<file path="src/rtl/half_adder_sub.sv">
// Registered lane-parallel half subtractor with valid pipeline and saturating borrow-event counter.
// Define HALF_ADDER_SUB_ADD_MODE_EN to add a 'mode' input selecting half-add (mode=1) per beat.
module half_adder_sub #(
    parameter int unsigned WIDTH = 1,
    parameter int unsigned CNT_W = 8
) (
    input  logic             clk,
    input  logic             rst,
    input  logic             in_valid,
`ifdef HALF_ADDER_SUB_ADD_MODE_EN
    input  logic             mode,
`endif
    input  logic [WIDTH-1:0] a,
    input  logic [WIDTH-1:0] b,
    output logic [WIDTH-1:0] c,
    output logic [WIDTH-1:0] d,
    output logic             out_valid,
    output logic             borrow_any,
    output logic [CNT_W-1:0] borrow_cnt
);

    localparam logic [CNT_W-1:0] CNT_MAX = {CNT_W{1'b1}};

    logic [WIDTH-1:0] c_nxt;
    logic [WIDTH-1:0] d_nxt;
    logic             cnt_inc;

    // Per-lane arithmetic; lanes never interact.
    always_comb begin
        d_nxt   = a ^ b;
        c_nxt   = ~a & b;
        cnt_inc = in_valid & (|c_nxt);
`ifdef HALF_ADDER_SUB_ADD_MODE_EN
        if (mode) begin
            c_nxt   = a & b;
            cnt_inc = 1'b0;
        end
`endif
    end

    always_ff @(posedge clk) begin
        if (rst) begin
            c          <= '0;
            d          <= '0;
            out_valid  <= 1'b0;
            borrow_any <= 1'b0;
            borrow_cnt <= '0;
        end else begin
            out_valid  <= in_valid;
            borrow_any <= in_valid & (|c_nxt);
            // Result registers hold when idle to avoid needless toggling.
            if (in_valid) begin
                c <= c_nxt;
                d <= d_nxt;
            end
            if (cnt_inc && (borrow_cnt != CNT_MAX)) begin
                borrow_cnt <= borrow_cnt + CNT_W'(1);
            end
        end
    end

endmodule

</file>
<file path="config.mk">
export PLATFORM = ihp-sg13g2
export DESIGN_NAME = half_adder_sub
export DESIGN_NICKNAME = d
export VERILOG_FILES = /design/src/rtl/half_adder_sub.sv
export SDC_FILE = /design/constraint.sdc
export NUM_CORES = 1
export LEC_CHECK = 0
export BUFFER_PORTS_ARGS = -buffer_cell sg13g2_buf_2
export CAP_MARGIN = 5
export CORE_AREA = 30 30 93 96
export CTS_CLUSTER_SIZE = 6
export DETAILED_ROUTE_END_ITERATION = 12
export DIE_AREA = 0 0 123 126
export GPL_TIMING_DRIVEN = 0
export SLEW_MARGIN = 10
export SYNTH_ARGS = -nofsm -noshare
export SYNTH_HDL_FRONTEND = slang
export SYNTH_SLANG_ARGS = --single-unit
</file>
<file path="constraint.sdc">
create_clock -name clk -period 2.29 [get_ports clk]
set_clock_uncertainty 0.15 [all_clocks]
set_input_delay 0.458 -clock clk [delete_from_list [all_inputs] [get_ports clk]]
set_output_delay 0.458 -clock clk [all_outputs]
set_load 0.005 [all_outputs]
</file>
Yosys cells after proc, flatten, opt, wreduce, memory -nomap -nowiden
Cells that the tools add are included.
Storage, ports and cells
  input bits: 5
  register bits: 12
  word-level logic and storage cells: 12
Cells by class
  bitwise gates (word level): 4
  add/subtract/negate cells: 1
  equality and inequality tests: 1
  reductions and logical operators: 1
Operators with widths (count)
  8-bit by 1-bit adder with 8-bit output (second input constant): 1
  8-bit inequality test (second input constant): 1
  1-bit AND: 2
  1-bit logical AND: 1
  1-bit NOT: 1
  1-bit XOR: 1

Longest topological paths before layout
Gate-level depths: netlist (run 1).
  word-level depth: 4
  depth in mapped cells: 5
  depth with buffers taken out: 4

Worst setup path before layout (run 1)
No wires, ideal clock.
  path type: input to register
  start: input a
  end: register borrow_cnt[3]
  arrival: 1016 ps
  path slack: 1004 ps
  cell stages on the path: 5
  required time: 2020 ps
  cells stage by stage: nand3b_1 > buf_2 > nor3_1 > mux2_1 > nor2_1
Between the ends
  cells in the longest elaborated chain, start to end: 4
RTL lines
  start: declaration: RTL line 13  | input logic [WIDTH-1:0] a,
  1-bit NOT: RTL line 31  | c_nxt = ~a & b;
  1-bit AND: RTL line 31
  1-bit AND: RTL line 32  | cnt_inc = in_valid & (|c_nxt);
  1-bit logical AND: RTL line 56  | if (cnt_inc && (borrow_cnt != CNT_MAX)) begin
  end signal: assignment: RTL line 57  | borrow_cnt <= borrow_cnt + CNT_W'(1);
  end: declaration: RTL line 19  | output logic [CNT_W-1:0] borrow_cnt
No other way between the ends.
A chain may end at the register's enable or synchronous reset.

Worst setup path after layout (run 1)
  start: input in_valid
  end: register borrow_cnt[3]
Between the ends
  cells in the longest elaborated chain, start to end: 2
RTL lines
  start: declaration: RTL line 9  | input logic in_valid,
  1-bit AND: RTL line 32
  1-bit logical AND: RTL line 56
No other way between the ends.

==> flow_summary.toml, run 1 <==
[clock_network]
cts_sinks = 12
postCtsSetupBuffers = 0
cts_made_buffers = 3
clkLatencyLatePin_ns = 0.17
clk_pin_slew_ns = 0.06
h-tree-depth = 1
holdBufCountCts = 0
ctsRootBufferMaster = "buf_2"
cts_tree = "built"
cts.path.max_buffers = 2
cts_resized = 0

[worst_setup_path]
cp_top_family = "simple AND/OR/NAND/NOR gates"
crit_type = "in -> reg"
crit_chain = "buf_2 > nand3b_1 > buf_2 > buf_1 > nor3_1 > mux2_1 > nor2_1"
crit_required_ns = 2.19
rrSetupSlack_ns = 1.14
critPathCaptureType = "flop"
cp_data_arrival_time_ns = 1.28
cp_slowest_stage_delay_ns = 0.20
cp_max_fo = 8
start_kind = "input pin"
cpMostUsedCell = "buf_2"
cpMaxStageDelayCell = "mux2_1"
crit_buf_inv = 3

[global_route]
antenna_found_initial = 0
grt_pass1_vias = 451
grt_max_degree = 9
overflow = 0
track_usage_pct = 1.82
grt_pass1_wl_mm = 3.02

[power_and_ir_drop]
peakVddDrop_mv = 1.40
power_mw = 0.372
power_density_nw_per_um2 = 285
p_leak_nw = 169

[outcome]
outcome = "finished, final reports clean"

[place]
gp_congestion = 0.486
io_buffers = 15
dp_hpwl_mm = 1.70

[sta]
final-hold-violation-count = 0
tns_ns = 0
fmax_mhz = 729
setup_viol = 0
maxSlewHeadroom_pct = 92.2
finalCriticalPeriod_ns = 1.37
rsz0062_at_grt = "false"
period_share_pct = 59.9
drv_slew = 0
tightest_slew_ns = 0.196
drv_fanout = 0
hold_slack_ns = 0.168

[floorplan]
die_h_um = 126
initial_utilization_pct = 26.1
rows = 17
die_area_um2 = 15500
nWellTaps = 0
pin_count = 17
coreArea_um2 = 4010
die_x_um = 123

[finish]
num_antenna_cells = 0
fin_util_pct = 32.5
final_cell_mix = "19 x buf_2, 12 x dfrbpq_1, 12 x tiehi, 6 x inv_1"
syn2layout_area_growth_pct = 24.6
fin_nets = 99
layout-drive-gt1-share_pct = 22.8
final_common_cell = "buf_2"
fill_cells = 287

[synthesis]
avgSynthCellArea_um2 = 17.2
seq_area_frac_synth_pct = 56.2
yosysUniqueCellTypes = 22
syn_area_um2 = 1050
yosys_warnings = 1
syn_inst = 61
synth-seq-cells = 12

[route]
vias = 482
drc = 0
vias_per_cell = 5.24
drtAntennaViolNets = 0
wl_per_cell_um = 21.8
drt_first_pass_iters = 4
drt-initial-drc-count = 29
drt_wl_total_mm = 2.01

[job]
cap_violations = 0

[hold_path]
hp-class = "reg -> reg"
[through the flow]
stage,worst slack (ns),instance area (um2),cells
finish,0.918,1300,92
global route,0.857,1300,92
CTS,0.919,1300,92
detailed placement,0.744,1280,89
global placement,0.890,1260,87
floorplan,1.00,1130,72
[worst paths after layout]
| check | end | depth (start not counted) | startpoint |
|---|---|---|---|
| worst max register to register | borrow_cnt[6]$_SDFFE_PP0P_ | 4 | borrow_cnt[1]$_SDFFE_PP0P_ |
| worst min register to register | c$_SDFFE_PP0P_ | 2 | c$_SDFFE_PP0P_ |
| worst max-delay path | borrow_cnt[3]$_SDFFE_PP0P_ | 7 | in_valid |
| worst min-delay path | c$_SDFFE_PP0P_ | 2 | c$_SDFFE_PP0P_ |
[synthesized netlist by cell type]
library cell / count / area, um2
buf_2: 1 / 9.07
nor3_2: 1 / 16.3
nand3_1: 3 / 27.2
nand4_1: 2 / 21.8
nand2_1: 3 / 21.8
a21oi_1: 5 / 45.4
o21ai_1: 5 / 45.4
nor3_1: 4 / 36.3
nand3b_1: 1 / 12.7
dfrbpq_1: 12 / 588
and2_1: 1 / 9.07
or4_1: 1 / 14.5
buf_4: 1 / 14.5
mux2_1: 1 / 18.1
nand2b_1: 1 / 9.07
tiehi: 1 / 7.26
and4_1: 1 / 14.5
nor2_1: 5 / 36.3
xnor2_1: 1 / 14.5
nor2b_1: 3 / 27.2
and3_1: 2 / 25.4
inv_1: 6 / 32.7
[state kept, by name, indices dropped and copies added (netlist names)]
| register | flops |
|---|---|
| borrow_any | 1 |
| borrow_cnt | 8 |
| c | 1 |
| d | 1 |
| out_valid | 1 |
[final cells by class]
type | instances | area, um2 | share of cell area, %
sequential | 12 | 588 | 45.1
multi-input combinational | 40 | 396 | 30.3
timing repair buffer | 17 | 151 | 11.5
tie | 12 | 87.1 | 6.68
inverter | 6 | 32.7 | 2.50
clock buffer | 3 | 27.2 | 2.09
buffer | 2 | 23.6 | 1.81
[worst min-delay path: stages (launching register included)]
cell and delay (ns):
dfrbpq_1 0.19, nand2b_1 0.04, a21oi_1 0.05
[logic make-up (layout without fill, tap and decap cells)]
logic type / count (synthesis) / count (layout) / share of synthesized area (%)
xor gates and xnor gates: 1 / 1 / 1.39
and+or+nand+nor: 28 / 28 / 26.0
AOI/OAI and AO/OA: 10 / 10 / 8.67
DFF: 12 / 12 / 56.2
other: 1 / 12 / 0.693
muxes: 1 / 1 / 1.73
buffers and inverters: 8 / 28 / 5.37
[per-layer routing]
layer   wire length (um)  track usage [%]
Metal5                 0                0
Metal4                25                0
Metal3               779             2.43
Metal2              1210             5.20
[where the power goes]
part / switching (mW) / internal, mW
clock: 0.0408 / 0.0262
combinational: 0.00964 / 0.00779
sequential: 0.00146 / 0.286
total: 0.0519 / 0.320
(Power assumes the default switching activity.)
==> run 2, diff against run 1 <==
--- a/config.mk
+++ b/config.mk
@@ -5,6 +5,7 @@
 export SDC_FILE = /design/constraint.sdc
 export NUM_CORES = 1
 export LEC_CHECK = 0
+export ABC_AREA = 1
 export BUFFER_PORTS_ARGS = -buffer_cell sg13g2_buf_2
 export CAP_MARGIN = 5
 export CORE_AREA = 30 30 93 96
==> constraint.sdc (replaced) <==
create_clock -name clk -period 1.2 [get_ports clk]
set_clock_uncertainty 0.15 [all_clocks]
set_input_delay 0.24 -clock clk [delete_from_list [all_inputs] [get_ports clk]]
set_output_delay 0.24 -clock clk [all_outputs]
set_load 0.005 [all_outputs]
==> run 2 against run 1 <==
  * Routed wire length rose by 9.4%
  * Core utilization rose by 2.7 points
  * Synthesized area rose by 4.9%
  * Setup slack got worse by 0.81 ns
  * First-iteration DRC count rose by 86%
  * Combinational power rose by 130%
  * Count of clock-buffer cells in the layout did not move
  * Clock power rose by 92%
  * Final area rose by 8.3%
  * Critical path depth did not move
  * Sequential share of layout area fell by 3.0 points
  * Hold slack got worse by 0.081 ns
  * Largest power group unchanged
==> flow_summary.toml, run 2 <==
[clock_network]
cts_sinks = 12
clkLatencyLatePin_ns = 0.17
cts.path.max_buffers = 2
ctsRootBufferMaster = "buf_2"
clk_pin_slew_ns = 0.07
cts_made_buffers = 3
h-tree-depth = 1
cts_tree = "built"
holdBufCountCts = 0

[finish]
final_cell_mix = "20 x buf_2, 12 x tiehi, 11 x inv_1, 10 x nand2_1, 9 x a21oi_1"
num_antenna_cells = 0
layout-drive-gt1-share_pct = 26.9
final_common_cell = "buf_2"
syn2layout_area_growth_pct = 28.8
regMostFlops = "borrow_cnt"
fin_nets = 115
design_area_um2 = 1410
fill_cells = 257
largest_register_ffs = 8

[global_route]
grt_pass1_vias = 555
grt_pass1_wl_mm = 3.37
overflow = 0
antenna_found_initial = 0
grt_max_degree = 9
track_usage_pct = 2.02

[power_and_ir_drop]
power_density_nw_per_um2 = 511
power_mw = 0.722
peakVddDrop_mv = 3.43
p_leak_nw = 169

[hold_path]
hp-class = "in -> reg"
hold_depth = 2

[route]
drt-initial-drc-count = 54
vias_per_cell = 5.08
wl_per_cell_um = 20.4
vias = 549
drtAntennaViolNets = 0
drt_wl_total_mm = 2.20
drc = 0
drt_first_pass_iters = 4

[worst_setup_path]
rr_worst_depth = 7
cp_data_arrival_time_ns = 1.00
crit_end = "borrow_cnt[4]$_SDFFE_PP0P_"
worstReg2RegEnd = "borrow_cnt[4]$_SDFFE_PP0P_"
rrSetupSlack_ns = 0.10
reg2reg_from = "borrow_cnt[0]$_SDFFE_PP0P_"
critPathCaptureType = "flop"
cp_max_fo = 4
crit_type = "reg -> reg"
crit_required_ns = 1.11
start_kind = "flop"
startpoint = "borrow_cnt[0]$_SDFFE_PP0P_"

[floorplan]
initial_utilization_pct = 27.4
pin_count = 17
die_area_um2 = 15500
die_h_um = 126
nWellTaps = 0
die_x_um = 123
coreArea_um2 = 4010
rows = 17

[place]
io_buffers = 16
gp_congestion = 0.485
dp_hpwl_mm = 1.80
dpl_cell_area_um2 = 1330

[synthesis]
syn_inst = 72
yosys.area.top_type_share_pct = 53.6
seq_area_frac_synth_pct = 53.6
yosysUniqueCellTypes = 16
yosysMostFrequentCell = "dfrbpq_1"
yosys.area.top_type = "dfrbpq_1"
yosys-top-cells-area = "dfrbpq_1 54%, a21oi_1 7.4%, nand2_1 6.6%"
synth-seq-cells = 12
syn_area_um2 = 1100
avgSynthCellArea_um2 = 15.2
synth_common_cells = "12 x dfrbpq_1, 11 x inv_1, 10 x nand2_1, 9 x a21oi_1, 7 x nor2_1"
synth-main-ff-cell = "dfrbpq_1"
yosys_warnings = 1

[job]
cap_violations = 0

[sta]
drv_slew = 0
period_share_pct = 91.3
maxSlewHeadroom_pct = 93.5
rsz0062_at_grt = "false"
final-hold-violation-count = 0
setup_viol = 0
hold_slack_ns = 0.0872
tightest_slew_ns = 0.164
finalCriticalPeriod_ns = 1.10
drv_fanout = 0
fmax_mhz = 913

[outcome]
outcome = "finished, final reports clean"
-- run 2: cell types whose count changed after synthesis, moves of 3 or more --
cell,delta
a21oi_1,+4
inv_1,+5
nand2_1,+7
nand3_1,+3
nor2b_1,-3
o21ai_1,-3
-- run 2: repair_timing --
item / 4_1_cts / 5_1_grt
setup buffers: 2 / 3
pin swaps: 1 / 2
endpoints found under the setup margin: 5 / 8
gates resized for setup: 0 / 5
-- run 2: stage by stage --
step           setup slack (ns)  instances  setup TNS, ns  utilization (%)
2_1_floorplan            0.0903         83              0                -
3_3_place_gp            -0.0798         99         -0.283             33.0
3_5_place_dp            -0.0983        100         -0.431             33.2
4_1_cts                 0.00817        105              0             34.3
5_1_grt                0.000164        108              0             35.2
6_report                  0.105        108              0             35.2
-- run 2: power breakdown --
part	internal, mW	switching (mW)	total [mW]
clock network	0.0501	0.0790	0.129
logic	0.0157	0.0243	0.0400
registers	0.549	0.00411	0.553
-- run 2: area by class of cell --
cell class	instances	area, um2	area share (%)
Multi-Input combinational cell	48	454	32.1
Clock buffer	3	27.2	1.93
Inverter	11	59.9	4.24
Timing Repair Buffer	22	191	13.5
Tie cell	12	87.1	6.16
Sequential cell	12	595	42.1
-- run 2: critical path: stages, from the launching register on --
cell      delay (ns)
dfrbpq_2        0.22
nand2_2         0.08
nor3_2          0.12
nand4_1         0.10
buf_2           0.12
buf_1           0.09
nand3_1         0.04
a21oi_1         0.07
-- run 2: worst min-delay path by stage --
stage	startpoint	to
5_1_grt	rst	borrow_cnt[2]$_SDFFE_PP0P_
4_1_cts	rst	borrow_cnt[2]$_SDFFE_PP0P_
3_5_place_dp	borrow_cnt[5]$_SDFFE_PP0P_	borrow_cnt[5]$_SDFFE_PP0P_
2_1_floorplan	rst	borrow_cnt[2]$_SDFFE_PP0P_
3_3_place_gp	borrow_cnt[5]$_SDFFE_PP0P_	borrow_cnt[5]$_SDFFE_PP0P_
6_report	rst	borrow_cnt[2]$_SDFFE_PP0P_
-- run 2: kinds of logic after synthesis --
kind of cell           Yosys count  synth area share, %
flip-flops                      12                 53.6
AO/OA/AOI/OAI                   11                 9.09
AND/OR/NAND/NOR                 34                 27.3
buffers and inverters           11                 5.45
other                            1                0.661
XOR/XNOR                         3                 3.97
-- run 2: layer usage --
| metal | global-route usage (%) | vias up | wire, um |
|---|---|---|---|
| Metal3 | 2.86 | 2 | 923 |
| Metal2 | 5.59 | 246 | 1260 |
| Metal4 | 0 | 0 | 13 |
| Metal5 | 0 | - | 0 |
| Metal1 | - | 301 | - |
